$ cat config.mk
export PLATFORM = ihp-sg13g2
export DESIGN_NAME = apb_fifo_wr_ctrl
export DESIGN_NICKNAME = d
export VERILOG_FILES = /design/src/rtl/apb_fifo_pkg.sv /design/src/rtl/fifo_ptr_status.sv /design/src/rtl/apb_fifo_wr_ctrl.sv
export SDC_FILE = /design/constraint.sdc
export NUM_CORES = 1
export LEC_CHECK = 0
export BUFFER_PORTS_ARGS = -buffer_cell sg13g2_buf_1
export CORE_MARGIN = 24
export CORE_UTILIZATION = 50
export DETAILED_ROUTE_END_ITERATION = 12
export HOLD_SLACK_MARGIN = 0.03
export PLACE_DENSITY = 0.77
export SYNTH_ARGS = -nofsm -noshare
export SYNTH_HDL_FRONTEND = slang
export SYNTH_SLANG_ARGS = --single-unit
$ cat constraint.sdc
create_clock -name clk -period 4.77 [get_ports clk]
set_input_delay 0.954 -clock clk [delete_from_list [all_inputs] [get_ports clk]]
set_output_delay 0.954 -clock clk [all_outputs]
set_load 0.05 [all_outputs]
$ cat src/rtl/apb_fifo_pkg.sv
// Shared constants, register map and APB state type for the APB-to-FIFO bridge.
// Used by the write front-end and reusable by the read side.
package apb_fifo_pkg;

  localparam int FIFO_AW    = 8;
  localparam int FIFO_DW    = 9;
  localparam int FIFO_DEPTH = 1 << FIFO_AW;
  localparam int APB_AW     = 4;

  localparam int DATA_OFS   = 'h0;
  localparam int STATUS_OFS = 'h4;
  localparam int CTRL_OFS   = 'h8;

  localparam int STATUS_CNT_LSB   = 0;
  localparam int STATUS_EMPTY_BIT = 9;
  localparam int STATUS_FULL_BIT  = 10;
  localparam int CTRL_FLUSH_BIT   = 0;

  localparam logic [1:0] ST_IDLE   = 2'd0;
  localparam logic [1:0] ST_SETUP  = 2'd1;
  localparam logic [1:0] ST_ACCESS = 2'd2;

  typedef enum logic [1:0] {
    IDLE   = ST_IDLE,
    SETUP  = ST_SETUP,
    ACCESS = ST_ACCESS
  } apb_state_t;

  function automatic logic [31:0] status_word(input logic [FIFO_AW:0] cnt,
                                              input logic              emp,
                                              input logic              ful);
    logic [31:0] w;
    w = '0;
    w[STATUS_CNT_LSB +: FIFO_AW+1] = cnt;
    w[STATUS_EMPTY_BIT]            = emp;
    w[STATUS_FULL_BIT]             = ful;
    return w;
  endfunction

endpackage

$ cat src/rtl/fifo_ptr_status.sv
// Occupancy, full and empty from a write/read pointer pair carrying an extra wrap bit.
// Purely combinational so either side of the FIFO can instantiate it.
module fifo_ptr_status #(
  parameter int AW = 8
) (
  input  logic [AW:0] i_wr_ptr,
  input  logic [AW:0] i_rd_ptr,
  output logic [AW:0] o_count,
  output logic        o_full,
  output logic        o_empty
);

  // Modular subtraction over AW+1 bits yields 0..2**AW directly.
  assign o_count = i_wr_ptr - i_rd_ptr;
  assign o_full  = (i_wr_ptr[AW-1:0] == i_rd_ptr[AW-1:0]) && (i_wr_ptr[AW] != i_rd_ptr[AW]);
  assign o_empty = (i_wr_ptr == i_rd_ptr);

endmodule

$ cat src/rtl/apb_fifo_wr_ctrl.sv
// APB slave write front-end: turns DATA writes into single-cycle pushes on memory port 1.
// Define APB_WAIT_ON_FULL_EN to stall a full-FIFO DATA write instead of erroring it.
//
// state  | meaning
// IDLE   | previous cycle had no transfer
// SETUP  | setup phase sampled; bus now in first access cycle
// ACCESS | access phase sampled; either completed or held waiting
module apb_fifo_wr_ctrl
  import apb_fifo_pkg::*;
#(
  parameter int AW  = FIFO_AW,
  parameter int DW  = FIFO_DW,
  parameter int PAW = APB_AW
) (
  input  logic           clk,
  input  logic           rst,
  input  logic           PSEL,
  input  logic           PENABLE,
  input  logic           PWRITE,
  input  logic [PAW-1:0] PADDR,
  input  logic [31:0]    PWDATA,
  output logic [31:0]    PRDATA,
  output logic           PREADY,
  output logic           PSLVERR,
  input  logic [AW:0]    rd_ptr_i,
  output logic [AW-1:0]  A1,
  output logic [DW-1:0]  WD1,
  output logic           WE1,
  output logic [AW:0]    wr_ptr_o,
  output logic           full,
  output logic           empty
);

  apb_state_t      r_state;
  apb_state_t      w_state_nxt;
  logic [AW:0]     r_wr_ptr;
  logic [AW:0]     r_wr_ptr_o;
  logic [AW-1:0]   r_a1;
  logic [DW-1:0]   r_wd1;
  logic            r_we1;
  logic            r_pready;
  logic            r_pslverr;
  logic [31:0]     r_prdata;

  logic            w_setup;
  logic            w_access;
  logic            w_xfer;
  logic            w_sel_data;
  logic            w_sel_status;
  logic            w_sel_ctrl;
  logic            w_dec_err;
  logic            w_full_err;
  logic            w_hold;
  logic            w_release;
  logic            w_push;
  logic            w_flush;
  logic            w_rd_xfer;
  logic [31:0]     w_rd_val;
  logic [AW:0]     w_count;
  logic            w_full;
  logic            w_empty;
  logic            w_unused_pwdata;

  fifo_ptr_status #(.AW(AW)) u_status (
    .i_wr_ptr (r_wr_ptr),
    .i_rd_ptr (rd_ptr_i),
    .o_count  (w_count),
    .o_full   (w_full),
    .o_empty  (w_empty)
  );

  assign w_setup      = PSEL & ~PENABLE;
  assign w_access     = PSEL & PENABLE;
  assign w_xfer       = w_access & r_pready;
  assign w_sel_data   = (PADDR == PAW'(DATA_OFS));
  assign w_sel_status = (PADDR == PAW'(STATUS_OFS));
  assign w_sel_ctrl   = (PADDR == PAW'(CTRL_OFS));

`ifdef APB_WAIT_ON_FULL_EN
  assign w_hold     = PWRITE & w_sel_data & w_full;
  assign w_full_err = 1'b0;
  assign w_release  = ~w_full;
`else
  assign w_hold     = 1'b0;
  assign w_full_err = PWRITE & w_sel_data & w_full;
  assign w_release  = 1'b1;
`endif

  assign w_dec_err = ~(w_sel_data | w_sel_status | w_sel_ctrl)
                   | (PWRITE & w_sel_status)
                   | w_full_err;

  // Error flag was latched at setup, so a rejected DATA write never reaches the memory.
  assign w_push    = w_xfer & PWRITE & w_sel_data & ~r_pslverr;
  assign w_flush   = w_xfer & PWRITE & w_sel_ctrl & PWDATA[CTRL_FLUSH_BIT];
  assign w_rd_xfer = w_xfer & ~PWRITE;
  assign w_rd_val  = w_sel_status ? status_word(w_count, w_empty, w_full) : 32'h0;

  assign w_unused_pwdata = ^PWDATA[31:DW];

  always_comb begin
    w_state_nxt = IDLE;
    case (r_state)
      IDLE:    if (w_setup) w_state_nxt = SETUP;
      SETUP:   if (w_access) w_state_nxt = ACCESS;
      ACCESS: begin
        if (w_setup)       w_state_nxt = SETUP;
        else if (w_access) w_state_nxt = ACCESS;
      end
      default: w_state_nxt = IDLE;
    endcase
  end

  always_ff @(posedge clk) begin
    if (rst) begin
      r_state    <= IDLE;
      r_wr_ptr   <= '0;
      r_wr_ptr_o <= '0;
      r_a1       <= '0;
      r_wd1      <= '0;
      r_we1      <= 1'b0;
      r_pready   <= 1'b0;
      r_pslverr  <= 1'b0;
      r_prdata   <= '0;
    end else begin
      r_state <= w_state_nxt;

      // PREADY is presented one cycle after the decision that produced it.
      if (w_state_nxt == SETUP)
        r_pready <= ~w_hold;
      else if ((w_state_nxt == ACCESS) && !w_xfer)
        r_pready <= w_release;
      else
        r_pready <= 1'b0;

      r_pslverr <= (w_state_nxt == SETUP) ? w_dec_err : 1'b0;

      r_we1 <= w_push;
      if (w_push) begin
        r_a1  <= r_wr_ptr[AW-1:0];
        r_wd1 <= PWDATA[DW-1:0];
      end

      if (w_flush)
        r_wr_ptr <= rd_ptr_i;
      else if (w_push)
        r_wr_ptr <= r_wr_ptr + 1'b1;

      // Published pointer follows only once the memory has taken the data.
      if (w_flush)
        r_wr_ptr_o <= rd_ptr_i;
      else if (r_we1)
        r_wr_ptr_o <= r_wr_ptr;

      if (w_rd_xfer)
        r_prdata <= w_rd_val;
    end
  end

  assign PRDATA   = w_rd_xfer ? w_rd_val : r_prdata;
  assign PREADY   = r_pready;
  assign PSLVERR  = r_pslverr;
  assign A1       = r_a1;
  assign WD1      = r_wd1;
  assign WE1      = r_we1;
  assign wr_ptr_o = r_wr_ptr_o;
  assign full     = w_full;
  assign empty    = w_empty;

endmodule

$ cat ihp-sg13g2_excerpts/config.mk
# Some lines of ihp-sg13g2/config.mk
# A value set with ?= is a default, which the design's own settings replace.
export DONT_USE_CELLS += \
sg13g2_lgcp_1 \
sg13g2_sighold \
sg13g2_slgcp_1 \
sg13g2_dfrbp_2
export IO_PLACER_V ?= Metal2
export IO_PLACER_H ?= Metal3
export MIN_ROUTING_LAYER    ?= Metal2
export MAX_ROUTING_LAYER    ?= Metal5
$ cat ihp-sg13g2_excerpts/tech.lef
# Some lines of ihp-sg13g2/lef/sg13g2_tech.lef
LAYER Metal2
  TYPE ROUTING ;
  DIRECTION VERTICAL ;
  PITCH 0.48 ;
  WIDTH 0.20 ;
END Metal2
LAYER Metal3
  TYPE ROUTING ;
  DIRECTION HORIZONTAL ;
  PITCH 0.42 ;
  WIDTH 0.20 ;
END Metal3
LAYER Metal4
  TYPE ROUTING ;
  DIRECTION VERTICAL ;
  PITCH 0.48 ;
  WIDTH 0.20 ;
END Metal4
LAYER Metal5
  TYPE ROUTING ;
  DIRECTION HORIZONTAL ;
  PITCH 0.42 ;
  WIDTH 0.20 ;
END Metal5
# Some lines of ihp-sg13g2/lef/sg13g2_stdcell.lef
SITE CoreSite
  CLASS CORE ;
  SIZE 0.48 BY 3.78 ;
END CoreSite
$ cat ihp-sg13g2_excerpts/setRC.tcl
# Some lines of ihp-sg13g2/setRC.tcl
# Resistance in kohm and capacitance in pF, per um of wire. Final timing uses extracted values instead.
set_layer_rc -layer Metal2 -resistance 2.53519E-03 -capacitance 1.69121E-04
set_layer_rc -layer Metal3 -resistance 1.54329E-03 -capacitance 1.82832E-04
set_layer_rc -layer Metal4 -resistance 6.31424E-04 -capacitance 1.66454E-04
set_layer_rc -layer Metal5 -resistance 6.84051E-04 -capacitance 8.57431E-05
set_wire_rc -signal -resistance 2.07259E-03 -capacitance 1.73072E-04
set_wire_rc -clock -resistance 2.48603E-03 -capacitance 1.44812E-04
$ cat ihp-sg13g2_excerpts/cells.lib
/* Parts of the Liberty data used for synthesis and timing (excerpt, values as in the source). It
   holds, for a selection of cell families, the type with the most instances after synthesis of run
   1. Some cells of the worst setup path after synthesis of run 1 are included. Delay tables are
   given for some arcs of that path, cut to the rows and columns near its slews and loads. Of an
   arc's conditions, only those that set its delay on the path are kept. Everything else is left
   out. */
/* ihp-sg13g2/lib/sg13g2_stdcell_typ_1p20V_25C.lib */
library (sg13g2_stdcell_typ_1p20V_25C) {
  delay_model : table_lookup;
  capacitive_load_unit (1,pf);
  leakage_power_unit : "1pW";
  time_unit : "1ns";
  voltage_unit : "1V";
  input_threshold_pct_fall : 50;
  input_threshold_pct_rise : 50;
  nom_temperature : 25;
  nom_voltage : 1.2;
  output_threshold_pct_fall : 50;
  output_threshold_pct_rise : 50;
  slew_lower_threshold_pct_fall : 20;
  slew_lower_threshold_pct_rise : 20;
  slew_upper_threshold_pct_fall : 80;
  slew_upper_threshold_pct_rise : 80;
  operating_conditions (sg13g2_stdcell_typ_1p20V_25C) {
    process : 1;
    temperature : 25;
    voltage : 1.2;
  }
  lu_table_template (TIMING_DELAY_7x7ds1) {
    variable_1 : input_net_transition;
    variable_2 : total_output_net_capacitance;
  }
  cell (sg13g2_a21oi_1) {
    area : 9.072;
    cell_leakage_power : 114.477;
    pin (Y) {
      direction : "output";
      function : "!((A1*A2)+B1)";
    }
    pin (A1) {
      direction : "input";
      capacitance : 0.00301392;
    }
    pin (A2) {
      direction : "input";
      capacitance : 0.00304949;
    }
    pin (B1) {
      direction : "input";
      capacitance : 0.00287829;
    }
  }
  cell (sg13g2_a22oi_1) {
    area : 10.8486;
    pin (Y) {
      direction : "output";
      function : "!((A1*A2)+(B1*B2))";
      timing () {
        related_pin : "B1";
        timing_sense : negative_unate;
        timing_type : combinational;
        when : "(A1 * !A2)";
        cell_fall (TIMING_DELAY_7x7ds1) {
          index_1 ("0.174, 0.3294, 0.6408, 1.263");
          index_2 ("0.001, 0.0234");
          values ( \
            "0.0807496, 0.201356", \
            "0.101953, 0.253105", \
            "0.129183, 0.333669", \
            "0.164868, 0.452975" \
          );
        }
      }
    }
    pin (A1) {
      direction : "input";
      capacitance : 0.00310361;
    }
    pin (A2) {
      direction : "input";
      capacitance : 0.00309569;
    }
    pin (B1) {
      direction : "input";
      capacitance : 0.00303787;
    }
    pin (B2) {
      direction : "input";
      capacitance : 0.00301539;
    }
  }
  cell (sg13g2_and2_1) {
    area : 9.072;
    cell_leakage_power : 137.61;
    pin (X) {
      direction : "output";
      function : "(A*B)";
    }
    pin (A) {
      direction : "input";
      capacitance : 0.00254256;
    }
    pin (B) {
      direction : "input";
      capacitance : 0.00253612;
    }
  }
  cell (sg13g2_dfrbpq_1) {
    area : 48.9888;
    cell_leakage_power : 510.516;
    pin (Q) {
      direction : "output";
      function : "IQ";
    }
    pin (CLK) {
      direction : "input";
      capacitance : 0.00276968;
    }
    pin (D) {
      direction : "input";
      capacitance : 0.00141962;
    }
    pin (RESET_B) {
      direction : "input";
      capacitance : 0.00508666;
    }
    ff (IQ,IQN) {
      clear : "RESET_B'";
      clocked_on : "CLK";
      next_state : "D";
    }
  }
  cell (sg13g2_inv_1) {
    area : 5.4432;
    pin (Y) {
      direction : "output";
      function : "!(A)";
      timing () {
        related_pin : "A";
        timing_sense : negative_unate;
        timing_type : combinational;
        cell_rise (TIMING_DELAY_7x7ds1) {
          index_1 ("0.0186, 0.0966, 0.174");
          index_2 ("0.039, 0.0648");
          values ( \
            "0.128137, 0.199515", \
            "0.172342, 0.243951", \
            "0.211237, 0.285953" \
          );
        }
      }
    }
    pin (A) {
      direction : "input";
      capacitance : 0.00286745;
    }
  }
  cell (sg13g2_nand2_1) {
    area : 7.2576;
    cell_leakage_power : 81.2456;
    pin (Y) {
      direction : "output";
      function : "!(A*B)";
    }
    pin (A) {
      direction : "input";
      capacitance : 0.00288593;
    }
    pin (B) {
      direction : "input";
      capacitance : 0.00297812;
    }
  }
  cell (sg13g2_nand3_1) {
    area : 9.072;
    pin (Y) {
      direction : "output";
      function : "!(A*B*C)";
      timing () {
        related_pin : "B";
        timing_sense : negative_unate;
        timing_type : combinational;
        cell_fall (TIMING_DELAY_7x7ds1) {
          index_1 ("0.174, 0.3294");
          index_2 ("0.001, 0.0234, 0.039");
          values ( \
            "0.0964369, 0.254611, 0.349713", \
            "0.119542, 0.308527, 0.411013" \
          );
        }
      }
    }
    pin (A) {
      direction : "input";
      capacitance : 0.00287977;
    }
    pin (B) {
      direction : "input";
      capacitance : 0.00300949;
    }
    pin (C) {
      direction : "input";
      capacitance : 0.00297917;
    }
  }
  cell (sg13g2_nor2b_1) {
    area : 9.072;
    pin (Y) {
      direction : "output";
      function : "!(A+!B_N)";
      timing () {
        related_pin : "B_N";
        timing_sense : positive_unate;
        timing_type : combinational;
        cell_rise (TIMING_DELAY_7x7ds1) {
          index_1 ("0.174, 0.3294, 0.6408");
          index_2 ("0.039, 0.0648");
          values ( \
            "0.348764, 0.49739", \
            "0.380441, 0.529099", \
            "0.425212, 0.574097" \
          );
        }
      }
    }
    pin (A) {
      direction : "input";
      capacitance : 0.00292348;
    }
    pin (B_N) {
      direction : "input";
      capacitance : 0.00226593;
    }
  }
  cell (sg13g2_nor4_1) {
    area : 10.8864;
    pin (Y) {
      direction : "output";
      function : "!(A+B+C+D)";
      timing () {
        related_pin : "C";
        timing_sense : negative_unate;
        timing_type : combinational;
        cell_rise (TIMING_DELAY_7x7ds1) {
          index_1 ("0.0966, 0.174, 0.3294");
          index_2 ("0.001, 0.0234");
          values ( \
            "0.121566, 0.390387", \
            "0.138547, 0.414868", \
            "0.163263, 0.464243" \
          );
        }
      }
    }
    pin (A) {
      direction : "input";
      capacitance : 0.00298675;
    }
    pin (B) {
      direction : "input";
      capacitance : 0.003003;
    }
    pin (C) {
      direction : "input";
      capacitance : 0.00297233;
    }
    pin (D) {
      direction : "input";
      capacitance : 0.00283259;
    }
  }
  cell (sg13g2_o21ai_1) {
    area : 9.072;
    cell_leakage_power : 126.64;
    pin (Y) {
      direction : "output";
      function : "!((A1+A2)*B1)";
    }
    pin (A1) {
      direction : "input";
      capacitance : 0.00337155;
    }
    pin (A2) {
      direction : "input";
      capacitance : 0.0033406;
    }
    pin (B1) {
      direction : "input";
      capacitance : 0.00320963;
    }
  }
  cell (sg13g2_xnor2_1) {
    area : 14.5152;
    pin (Y) {
      direction : "output";
      function : "!(A^B)";
      timing () {
        related_pin : "B";
        timing_sense : non_unate;
        timing_type : combinational;
        cell_rise (TIMING_DELAY_7x7ds1) {
          index_1 ("0.0186, 0.0966");
          index_2 ("0.001, 0.0234");
          values ( \
            "0.04714, 0.18021", \
            "0.0754391, 0.216223" \
          );
        }
      }
    }
    pin (A) {
      direction : "input";
      capacitance : 0.00562179;
    }
    pin (B) {
      direction : "input";
      capacitance : 0.00508831;
    }
  }
}
Use of the excerpt's cells after synthesis of run 1
- instances and area (cell ; count ; area of all instances (um^2)):
    dfrbpq_1 ; 72 ; 3527.2
    nand2_1 ; 62 ; 450.0
    and2_1 ; 55 ; 499.0
    a21oi_1 ; 38 ; 344.7
    o21ai_1 ; 25 ; 226.8
    nand3_1 ; 14 ; 127.0
    inv_1 ; 12 ; 65.3
    xnor2_1 ; 9 ; 130.6
    nor2b_1 ; 9 ; 81.6
    a22oi_1 ; 6 ; 65.1
    nor4_1 ; 3 ; 32.7
    other types (21) ; 114 ; 1219.3
    total ; 419 ; 6769.3

Slew, load and delay along the worst setup path after synthesis of run 1
OpenSTA, ideal clock, no wires.
- path type: in2out
- input arrival: 0.9540 ns
- arcs (cell ; arc ; edge in and out ; slew at the input (ns) ; fanout ; load capacitance (pF) ; cell delay (ns)):
    xnor2_1 ; B -> Y ; fall -> rise ; 0.0000 ; 6 ; 0.0190 ; 0.1456
    nand3_1 ; B -> Y ; rise -> fall ; 0.1876 ; 3 ; 0.0083 ; 0.1511
    nor4_1 ; C -> Y ; fall -> rise ; 0.1105 ; 3 ; 0.0080 ; 0.2091
    nor2b_1 ; B_N -> Y ; rise -> rise ; 0.1994 ; 3 ; 0.0563 ; 0.4537
    a22oi_1 ; B1 -> Y ; rise -> fall ; 0.4735 ; 2 ; 0.0057 ; 0.1511
    inv_1 ; A -> Y ; fall -> rise ; 0.1211 ; 1 ; 0.0500 ; 0.2156
- data arrival time: 2.2802 ns
- data required time: 3.8160 ns
- slack: 1.5358 ns

==> results of run 1 <==
## Yosys cell counts (2+ instances only)
cell type,count,area (µm²)
inv_1,12,65.3
and4_1,2,29.0
nand2_1,62,450
o21ai_1,25,227
a21oi_1,38,345
nor2_1,18,131
buf_1,24,174
dfrbpq_1,72,3530
nor2b_1,9,81.6
nand4_1,7,76.2
a21o_1,4,50.8
nor3_1,8,72.6
and2_1,55,499
and3_1,5,63.5
nand3_1,14,127
a221oi_1,7,102
mux2_1,6,109
a22oi_1,6,65.1
nor4_1,3,32.7
xor2_1,9,131
xnor2_1,9,131
or4_1,2,29.0
buf_8,2,47.2
nand2b_1,12,109
## power by group through the flow
stage / Sequential, mW / Combinational (mW) / Clock [mW]
floorplan: 0.828 / 0.0241 / 0
global placement: 0.827 / 0.0393 / 0
detailed placement: 0.827 / 0.0402 / 0
CTS: 0.818 / 0.0403 / 0.434
global route: 0.818 / 0.0472 / 0.459
finish: 0.818 / 0.0414 / 0.423
## worst max-delay path: cells and delay by family
family          cells  cell delay [ps]
compound gates      3              900
buf+inv             2              300
simple gates        2              160
mux                 1              270
## logic make-up (layout without fill, tap and decap cells)
logic type,Yosys count,after routing
AND/OR/NAND/NOR,202,202
AO/OA/AOI/OAI,80,80
flip-flops,72,72
buffers and inverters,39,154
XOR/XNOR,18,18
multiplexers,7,7
other,1,72
## stage by stage
stage	setup slack [ps]	hold slack, ps	utilization [%]
3_5_place_dp	1250	287	60.0
5_1_grt	1110	314	63.3
2_1_floorplan	1540	267	-
3_3_place_gp	1300	279	60.0
4_1_cts	1250	296	63.3
6_report	1220	293	63.3
## flip-flops by register name, summed over array words and instances, names as in the netlist
signal,cells
r_prdata,32
r_state,2
wr_ptr_o,9
WE1,1
PREADY,1
PSLVERR,1
r_wr_ptr,9
WD1,9
A1,8
## per-layer routing
metal | vias up | part of all wire [%]
Metal1 | 1751 | -
Metal2 | 1407 | 55
Metal3 | 78 | 42
Metal4 | 0 | 3.0
Metal5 | - | 0
## how the worst max path moves through the flow
| stage | startpoint | to | cells after the start |
|---|---|---|---|
| after floorplan | rd_ptr_i[4] | PRDATA[10] | 6 |
| final | rd_ptr_i[1] | PRDATA[5] | 8 |
| after global routing | rd_ptr_i[1] | PRDATA[5] | 8 |
| after detailed placement | rd_ptr_i[1] | PRDATA[5] | 8 |
| after CTS | rd_ptr_i[1] | PRDATA[5] | 8 |
| after global placement | rd_ptr_i[1] | PRDATA[5] | 8 |
## cell type report
type | instances | area (µm²) | area share (%)
Timing Repair Buffer | 117 | 849 | 10.2
Tie cell | 72 | 523 | 6.27
Multi-Input combinational cell | 307 | 2940 | 35.2
Sequential cell | 72 | 3530 | 42.3
Inverter | 12 | 65.3 | 0.783
Clock buffer | 17 | 392 | 4.70
Clock inverter | 8 | 43.5 | 0.522
## placed cells by master, fill, tap and decap left out
cell type | netlist | layout
nand2_1 | 62 | 62
nor2b_2 | 1 | 1
a21o_1 | 4 | 4
xor2_1 | 9 | 9
nand4_1 | 7 | 7
o21ai_1 | 25 | 25
buf_1 | 24 | 117
nand2b_2 | 1 | 1
or2_1 | 1 | 1
and4_1 | 2 | 2
buf_4 | 0 | 1
tiehi | 1 | 72
and2_1 | 55 | 55
nor3_1 | 8 | 8
buf_8 | 2 | 16
dfrbpq_1 | 72 | 72
or4_1 | 2 | 2
nor2_1 | 18 | 18
or2_2 | 1 | 1
nor2b_1 | 9 | 9
a221oi_1 | 7 | 7
mux2_2 | 1 | 1
a22oi_1 | 6 | 6
nand3_1 | 14 | 14
nand3b_1 | 1 | 1
inv_1 | 12 | 20
and3_1 | 5 | 5
mux2_1 | 6 | 6
xnor2_1 | 9 | 9
nand2b_1 | 12 | 12
nor4_1 | 3 | 3
a21oi_1 | 38 | 38
==> impl_metrics.py, run 1 <==
metrics = {
    "place": {
        "dp_hpwl_mm": 11.4,
        "dpl_cell_area_mm2": 0.00790,
        "place_inst": 580,
        "place_congestion": 0.509,
        "io_buffers": 89,
    },
    "pwr": {
        "combPwrFrac_pct": 3.2,
        "sw_frac_of_total_pct": 15.2,
        "finalPower_mw": 1.28,
        "netSwitchingPower_uw": 195,
        "clockPowerShare_pct": 33.0,
        "internal_power_mw": 1.09,
        "seq_power_share_pct": 63.8,
        "power_density_mw_per_mm2": 154,
        "leakagePower_nw": 337,
        "ir_worst_vdd_v": 0.00241,
    },
    "finish": {
        "final_nets": 649,
        "antenna_cells": 0,
        "fin_cells": 605,
        "drive_gt1_share_pct": 3.47,
        "n_fill_cell": 698,
        "design_area_mm2": 0.00834,
        "syn_to_final_growth_pct": 23.2,
    },
    "logic_synthesis": {
        "ys_warn_count": 1,
        "synth_compound_area_share_pct": 11.7,
        "seq_area_frac_synth_pct": 52.1,
        "ys.flop_type": "dfrbpq_1",
        "synth_xor_area_share_pct": 3.86,
        "ys_types": 32,
        "avgSynthCellArea_um2": 16.2,
        "synth.cell_area_mm2": 0.00677,
        "synthMuxAreaShare_pct": 1.90,
        "netlist_instances": 419,
        "yosys.area_share.simple_pct": 26.0,
        "synth_comb_area_leader": "simple AND/OR/NAND/NOR gates",
        "synth.ff_latch_count": 72,
    },
    "global_routing": {
        "gr-usage-metal4_pct": 0.102,
        "antenna_found_initial": 0,
        "grt_use_metal3_pct": 11.2,
        "grt_busiest_layer": "Metal2",
        "overflow": 0,
        "grt_use_metal2_pct": 18.8,
        "grt_pass1_wl_mm": 22.1,
        "grt_max_degree": 17,
        "grt_use_total_pct": 7.30,
        "grt_pass1_vias": 3331,
    },
    "timing": {
        "finalSetupViolCount": 0,
        "tns_ps": 0,
        "fmax_ghz": 0.282,
        "slew_headroom_pct": 83.0,
        "period_share_pct": 74.4,
        "skew_ps": 3.59,
        "rsz0062_at_grt": "false",
        "maxSlewViolCount": 0,
        "drv_fanout": 1,
        "worst_slew_pin_slew_ps": 427,
        "hold_viol": 0,
        "period_minus_slack_ps": 3550,
    },
    "floorplan": {
        "nWellTaps": 0,
        "die_w_um": 164,
        "core_area_mm2": 0.0132,
        "rows": 30,
        "die_h_um": 164,
        "die_area_mm2": 0.0270,
        "pin_count": 113,
        "start_util_pct": 51.4,
    },
    "critical_path": {
        "crit_path_max_incr_delay_ps": 420,
        "reg2reg_from": "r_wr_ptr[2]",
        "arrival_ps": 2600,
        "crit_type": "in -> out",
        "r2r_slack_ps": 3030,
        "reg2reg_to": "r_prdata[5]",
        "start_kind": "input pin",
        "cp_max_fo": 5,
        "path_cells": "buf_1 -> nand2b_2 -> a221oi_1 -> o21ai_1 -> a221oi_1 -> mux2_2 -> nand2_1 -> buf_1",
        "crit_required_ps": 3820,
        "end_kind": "output port",
        "slowest_stage": "a221oi_1",
        "rr_worst_depth": 6,
    },
    "clock_network": {
        "cts_tree": "done",
        "postCtsSetupRepairBufs": 0,
        "clock-root-buffer": "buf_4",
        "clkTransAtPathRegs_ps": 30,
        "cts_hold_buffers": 0,
        "cts_made_buffers": 17,
        "clock_latency_ps": 330,
        "cts.sinks": 72,
        "clk_path_buf_depth": 2,
        "htreeDepth": 4,
        "cts_resized": 0,
    },
    "drt": {
        "wl_per_cell_um": 22.9,
        "num_vias": 3236,
        "wl_metal4_um": 409,
        "metal3_length_mm": 5.87,
        "dr.first_iter.drc_count": 200,
        "ant_nets": 0,
        "drt_pre_antenna_iters": 4,
        "drt_wl_total_mm": 13.8,
        "via_per_inst": 5.35,
        "metal2_length_mm": 7.56,
        "drc": 0,
    },
    "flow_run": {
        "max_cap_viol_count": 0,
    },
    "worst_hold_path": {
        "worstHoldPathType": "reg -> reg",
        "hp-start": "r_prdata[6]",
        "holdPathStages": 2,
        "holdPathEnd": "r_prdata[6]",
    },
    "outcome": {
        "violations": "max-fanout violations",
        "status": "complete, but fails checks",
    },
}
(Power assumes the default switching activity.)
==> run 2, diff against run 1 <==
--- a/config.mk
+++ b/config.mk
@@ -7,10 +7,10 @@
 export LEC_CHECK = 0
 export BUFFER_PORTS_ARGS = -buffer_cell sg13g2_buf_1
 export CORE_MARGIN = 24
-export CORE_UTILIZATION = 50
+export CORE_UTILIZATION = 48
 export DETAILED_ROUTE_END_ITERATION = 12
 export HOLD_SLACK_MARGIN = 0.03
-export PLACE_DENSITY = 0.77
+export PLACE_DENSITY = 0.78
 export SYNTH_ARGS = -nofsm -noshare
 export SYNTH_HDL_FRONTEND = slang
 export SYNTH_SLANG_ARGS = --single-unit
==> constraint.sdc (replaced) <==
create_clock -name clk -period 3.1 [get_ports clk]
set_input_delay 0.62 -clock clk [delete_from_list [all_inputs] [get_ports clk]]
set_output_delay 0.62 -clock clk [all_outputs]
set_load 0.05 [all_outputs]
==> impl_metrics.py, run 2 (synthesized netlist as in run 1, its figures left out) <==
metrics = {
    "outcome": {
        "status": "complete, but fails checks",
        "violations": "max-fanout violations",
    },
    "floorplan": {
        "pin_count": 113,
        "start_util_pct": 50.4,
        "die_h_um": 167,
        "core_area_mm2": 0.0134,
        "die_area_mm2": 0.0278,
        "nWellTaps": 0,
        "die_w_um": 167,
        "rows": 30,
    },
    "clock_network": {
        "cts_tree": "done",
        "cts_hold_buffers": 0,
        "clkTransAtPathRegs_ps": 30,
        "htreeDepth": 4,
        "clock-root-buffer": "buf_4",
        "cts_made_buffers": 17,
        "clk_path_buf_depth": 2,
        "clock_latency_ps": 340,
        "postCtsSetupRepairBufs": 0,
        "cts.sinks": 72,
        "cts_resized": 0,
    },
    "pwr": {
        "power_density_mw_per_mm2": 236,
        "clockPowerShare_pct": 32.9,
        "sw_frac_of_total_pct": 15.1,
        "finalPower_mw": 1.97,
        "leakagePower_nw": 353,
        "combPwrFrac_pct": 3.2,
        "internal_power_mw": 1.67,
        "netSwitchingPower_uw": 299,
        "seq_power_share_pct": 63.8,
        "ir_worst_vdd_v": 0.00316,
    },
    "finish": {
        "final_cell_mix": "buf_1 (116), dfrbpq_1 (72), tiehi (72)",
        "n_fill_cell": 723,
        "largest_reg_flops": 32,
        "regMostFlops": "r_prdata",
        "final_nets": 649,
        "syn_to_final_growth_pct": 23.2,
        "drive_gt1_share_pct": 3.64,
        "antenna_cells": 0,
        "final_common_cell": "buf_1",
        "utilization_pct": 62.0,
    },
    "global_routing": {
        "overflow": 0,
        "grt_use_total_pct": 6.82,
        "grt_use_metal2_pct": 17.0,
        "gr-usage-metal4_pct": 0,
        "grt_pass1_vias": 3398,
        "grt_use_metal3_pct": 10.9,
        "antenna_found_initial": 0,
        "grt_pass1_wl_mm": 21.8,
        "grt_max_degree": 17,
        "grt_busiest_layer": "Metal2",
    },
    "critical_path": {
        "arrival_ps": 2180,
        "slowest_stage": "a221oi_1",
        "crit_type": "in -> out",
        "r2r_slack_ps": 1420,
        "crit_start": "rd_ptr_i[1]",
        "reg2reg_to": "r_prdata[5]",
        "end_kind": "output port",
        "critPathCapture": "PRDATA[5]",
        "crit_required_ps": 2480,
        "start_kind": "input pin",
        "cp_max_fo": 5,
        "path_cells": "buf_1 -> nand2b_2 -> a221oi_1 -> o21ai_1 -> a221oi_1 -> mux2_2 -> nand2_1 -> buf_1",
        "rr_worst_depth": 6,
        "crit_path_max_incr_delay_ps": 370,
        "reg2reg_from": "r_wr_ptr[2]",
    },
    "drt": {
        "drt_wl_total_mm": 13.6,
        "wl_metal4_um": 233,
        "metal2_length_mm": 7.19,
        "via_per_inst": 5.31,
        "dr.first_iter.drc_count": 143,
        "metal3_length_mm": 6.19,
        "ant_nets": 0,
        "wl_per_cell_um": 22.5,
        "drt_pre_antenna_iters": 4,
        "drc": 0,
        "num_vias": 3212,
    },
    "timing": {
        "maxSlewViolCount": 0,
        "drv_fanout": 1,
        "tns_ps": 0,
        "slew_headroom_pct": 81.7,
        "finalSetupViolCount": 0,
        "period_minus_slack_ps": 2800,
        "skew_ps": 10.1,
        "hold_slack_ps": 293,
        "fmax_ghz": 0.357,
        "fin_ws_ps": 296,
        "period_share_pct": 90.5,
        "rsz0062_at_grt": "false",
        "worst_slew_pin_slew_ps": 460,
        "hold_viol": 0,
    },
    "place": {
        "dp_hpwl_mm": 11.1,
        "place_congestion": 0.514,
        "io_buffers": 89,
        "dp_slack_ps": 308,
    },
    "flow_run": {
        "max_cap_viol_count": 0,
    },
    "worst_hold_path": {
        "hp-start": "r_prdata[6]",
        "worstHoldPathType": "reg -> reg",
    },
}
-- run 2: cell types whose count changed in the layout (fill, tap and decap cells not counted) --
cell / change
buf_1: -1
buf_2: +1
-- run 2: how the worst min path moves through the flow --
stage,end,cells past startpoint
after CTS,WD1[5],2
after global placement,r_prdata[6],2
final,r_prdata[6],2
after detailed placement,WD1[5],2
after floorplan,r_prdata[6],2
after global routing,WD1[5],2
-- run 2: through the flow --
stage,cells,cell area [µm²]
3_3_place_gp,580,7910
5_1_grt,605,8340
3_5_place_dp,580,7910
6_report,605,8340
2_1_floorplan,490,7280
4_1_cts,605,8340
-- run 2: final cells by class --
| type | count | area [µm²] | area share, % |
|---|---|---|---|
| multi-input cells | 307 | 2940 | 35.2 |
| repair buffers | 117 | 851 | 10.2 |
| flip-flops and latches | 72 | 3530 | 42.3 |
| clock inverters | 8 | 43.5 | 0.522 |
| clock buffers | 17 | 392 | 4.70 |
| tie cells | 72 | 523 | 6.26 |
| inverters | 12 | 65.3 | 0.783 |
-- run 2: worst max-delay path, delay by kind of cell --
family	cells	cell delay [ps]
AO/OA/AOI/OAI	3	840
buffers and inverters	2	300
AND/OR/NAND/NOR	2	160
multiplexers	1	260
-- run 2: per-layer routing --
metal / part of all wire, % / up-vias
Metal3: 45 / 44
Metal2: 53 / 1410
Metal4: 1.7 / 0
Metal1: - / 1758
Metal5: 0 / -
-- run 2: power by group through the flow --
stage | logic, mW | clock network, mW | registers, mW
2_1_floorplan | 0.0371 | 0 | 1.27
3_3_place_gp | 0.0604 | 0 | 1.27
3_5_place_dp | 0.0616 | 0 | 1.27
4_1_cts | 0.0620 | 0.665 | 1.26
5_1_grt | 0.0720 | 0.708 | 1.26
6_report | 0.0635 | 0.650 | 1.26
==> run 3, diff against run 2 <==
--- a/config.mk
+++ b/config.mk
@@ -5,12 +5,12 @@
 export SDC_FILE = /design/constraint.sdc
 export NUM_CORES = 1
 export LEC_CHECK = 0
-export BUFFER_PORTS_ARGS = -buffer_cell sg13g2_buf_1
 export CORE_MARGIN = 24
-export CORE_UTILIZATION = 48
+export CORE_UTILIZATION = 50
 export DETAILED_ROUTE_END_ITERATION = 12
+export DONT_BUFFER_PORTS = 1
 export HOLD_SLACK_MARGIN = 0.03
-export PLACE_DENSITY = 0.78
+export PLACE_DENSITY = 0.7
 export SYNTH_ARGS = -nofsm -noshare
 export SYNTH_HDL_FRONTEND = slang
 export SYNTH_SLANG_ARGS = --single-unit
==> impl_metrics.py, run 3 (synthesized netlist as in run 1, its figures left out) <==
metrics = {
    "finish": {
        "final_nets": 564,
        "largest_reg_flops": 32,
        "regMostFlops": "r_prdata",
        "n_fill_cell": 720,
        "design_area_mm2": 0.00772,
        "drive_gt1_share_pct": 4.04,
        "syn_to_final_growth_pct": 14.1,
        "antenna_cells": 0,
        "fin_cells": 520,
        "final_cell_mix": "dfrbpq_1 (72), tiehi (72), nand2_1 (62)",
    },
    "drt": {
        "num_vias": 2995,
        "via_per_inst": 5.76,
        "ant_nets": 0,
        "drt_pre_antenna_iters": 5,
        "drc": 0,
        "wl_per_cell_um": 25.8,
        "dr.first_iter.drc_count": 139,
        "drt_wl_total_mm": 13.4,
    },
    "global_routing": {
        "grt_pass1_wl_mm": 20.2,
        "grt_max_degree": 38,
        "grt_pass1_vias": 2977,
        "gr-usage-metal4_pct": 0.119,
        "grt_use_metal2_pct": 18.0,
        "grt_use_total_pct": 6.84,
        "grt_busiest_layer": "Metal2",
        "grt_use_metal3_pct": 10.1,
        "overflow": 0,
        "antenna_found_initial": 0,
    },
    "critical_path": {
        "crit_required_ps": 2480,
        "arrival_ps": 2130,
        "crit_buf_inv": 0,
        "slowest_stage": "a221oi_1",
        "path_cells": "nand2b_2 -> a221oi_1 -> o21ai_1 -> a221oi_1 -> mux2_2 -> nand2_1",
        "end_kind": "output port",
        "crit_path_frequent_cell": "a221oi_1",
        "start_kind": "input pin",
        "cp_top_family": "compound AO/OA/AOI/OAI gates",
        "cp_max_fo": 5,
        "crit_path_max_incr_delay_ps": 410,
        "crit_type": "in -> out",
    },
    "pwr": {
        "finalPower_mw": 1.95,
        "ir_worst_vdd_v": 0.00357,
        "power_density_mw_per_mm2": 253,
        "leakagePower_nw": 372,
    },
    "clock_network": {
        "clkTransAtPathRegs_ps": 30,
        "cts_made_buffers": 17,
        "cts_hold_buffers": 0,
        "postCtsSetupRepairBufs": 0,
        "cts_tree": "done",
        "clk_path_buf_depth": 2,
        "htreeDepth": 4,
        "clock-root-buffer": "buf_4",
        "clock_latency_ps": 330,
        "cts.sinks": 72,
        "cts_resized": 0,
    },
    "floorplan": {
        "die_area_mm2": 0.0270,
        "rows": 30,
        "start_util_pct": 51.4,
        "die_h_um": 164,
        "core_area_mm2": 0.0132,
        "nWellTaps": 0,
        "die_w_um": 164,
        "pin_count": 113,
    },
    "outcome": {
        "violations": "max-fanout violations",
        "status": "complete, but fails checks",
    },
    "place": {
        "place_congestion": 0.490,
        "dpl_cell_area_mm2": 0.00729,
        "dp_hpwl_mm": 10.7,
        "io_buffers": 0,
        "dp_slack_ps": 347,
        "place_inst": 495,
    },
    "timing": {
        "drv_fanout": 1,
        "finalSetupViolCount": 0,
        "fmax_ghz": 0.364,
        "period_share_pct": 88.7,
        "rsz0062_at_grt": "false",
        "tns_ps": 0,
        "worst_slew_pin_slew_ps": 591,
        "skew_ps": 3.18,
        "slew_headroom_pct": 76.4,
        "maxSlewViolCount": 0,
        "period_minus_slack_ps": 2750,
        "hold_viol": 0,
        "fin_ws_ps": 349,
    },
    "worst_hold_path": {
        "worstHoldPathType": "reg -> reg",
    },
    "flow_run": {
        "max_cap_viol_count": 0,
    },
}
-- run 3: cell count changes in the layout (fill, tap and decap cells not counted) --
cell,delta
buf_1,-84
buf_2,-1
-- run 3: path summary, 6_finish.rpt --
path | startpoint | to | slack, ps | cells after the start
setup / recovery | rd_ptr_i[1] | PRDATA[5] | 350 | 6
hold / removal | r_prdata[5] | r_prdata[5] | 290 | 2
setup reg to reg | r_wr_ptr[4] | PSLVERR | 1260 | 7
hold reg to reg | r_prdata[5] | r_prdata[5] | 290 | 2
-- run 3: area by class of cell --
| cell class | instances | area, µm² | area share (%) |
|---|---|---|---|
| Clock buffer | 17 | 392 | 5.08 |
| Timing Repair Buffer | 32 | 232 | 3.01 |
| Sequential cell | 72 | 3530 | 45.7 |
| Tie cell | 72 | 523 | 6.77 |
| Inverter | 12 | 65.3 | 0.846 |
| Multi-Input combinational cell | 307 | 2940 | 38.1 |
| Clock inverter | 8 | 43.5 | 0.564 |
-- run 3: where the power goes --
| group | switching, mW | internal, mW | total [mW] |
|---|---|---|---|
| registers | 0.00310 | 1.26 | 1.26 |
| clock network | 0.253 | 0.396 | 0.649 |
| logic | 0.0297 | 0.0128 | 0.0426 |
| total | 0.286 | 1.67 | 1.95 |
-- run 3: worst register-to-register path: stages (launching register included) --
cell	delay (ps)
dfrbpq_1	260
xnor2_1	250
nand3_1	180
nor4_1	310
nor2b_1	190
buf_1	270
nand2b_1	110
a221oi_1	130
-- run 3: routing by layer --
| layer | wire (µm) | vias to the layer above | share of wire [%] |
|---|---|---|---|
| Metal5 | 0 | - | 0 |
| Metal4 | 344 | 0 | 2.6 |
| Metal3 | 5600 | 56 | 42 |
| Metal2 | 7450 | 1342 | 56 |
| Metal1 | - | 1597 | - |
-- run 3: metrics by stage --
step / hold WS, ps / util (%)
finish: 295 / 58.6
global route: 311 / 58.6
CTS: 295 / 58.6
detailed placement: 285 / 55.3
global placement: 280 / 55.3
floorplan: 267 / -
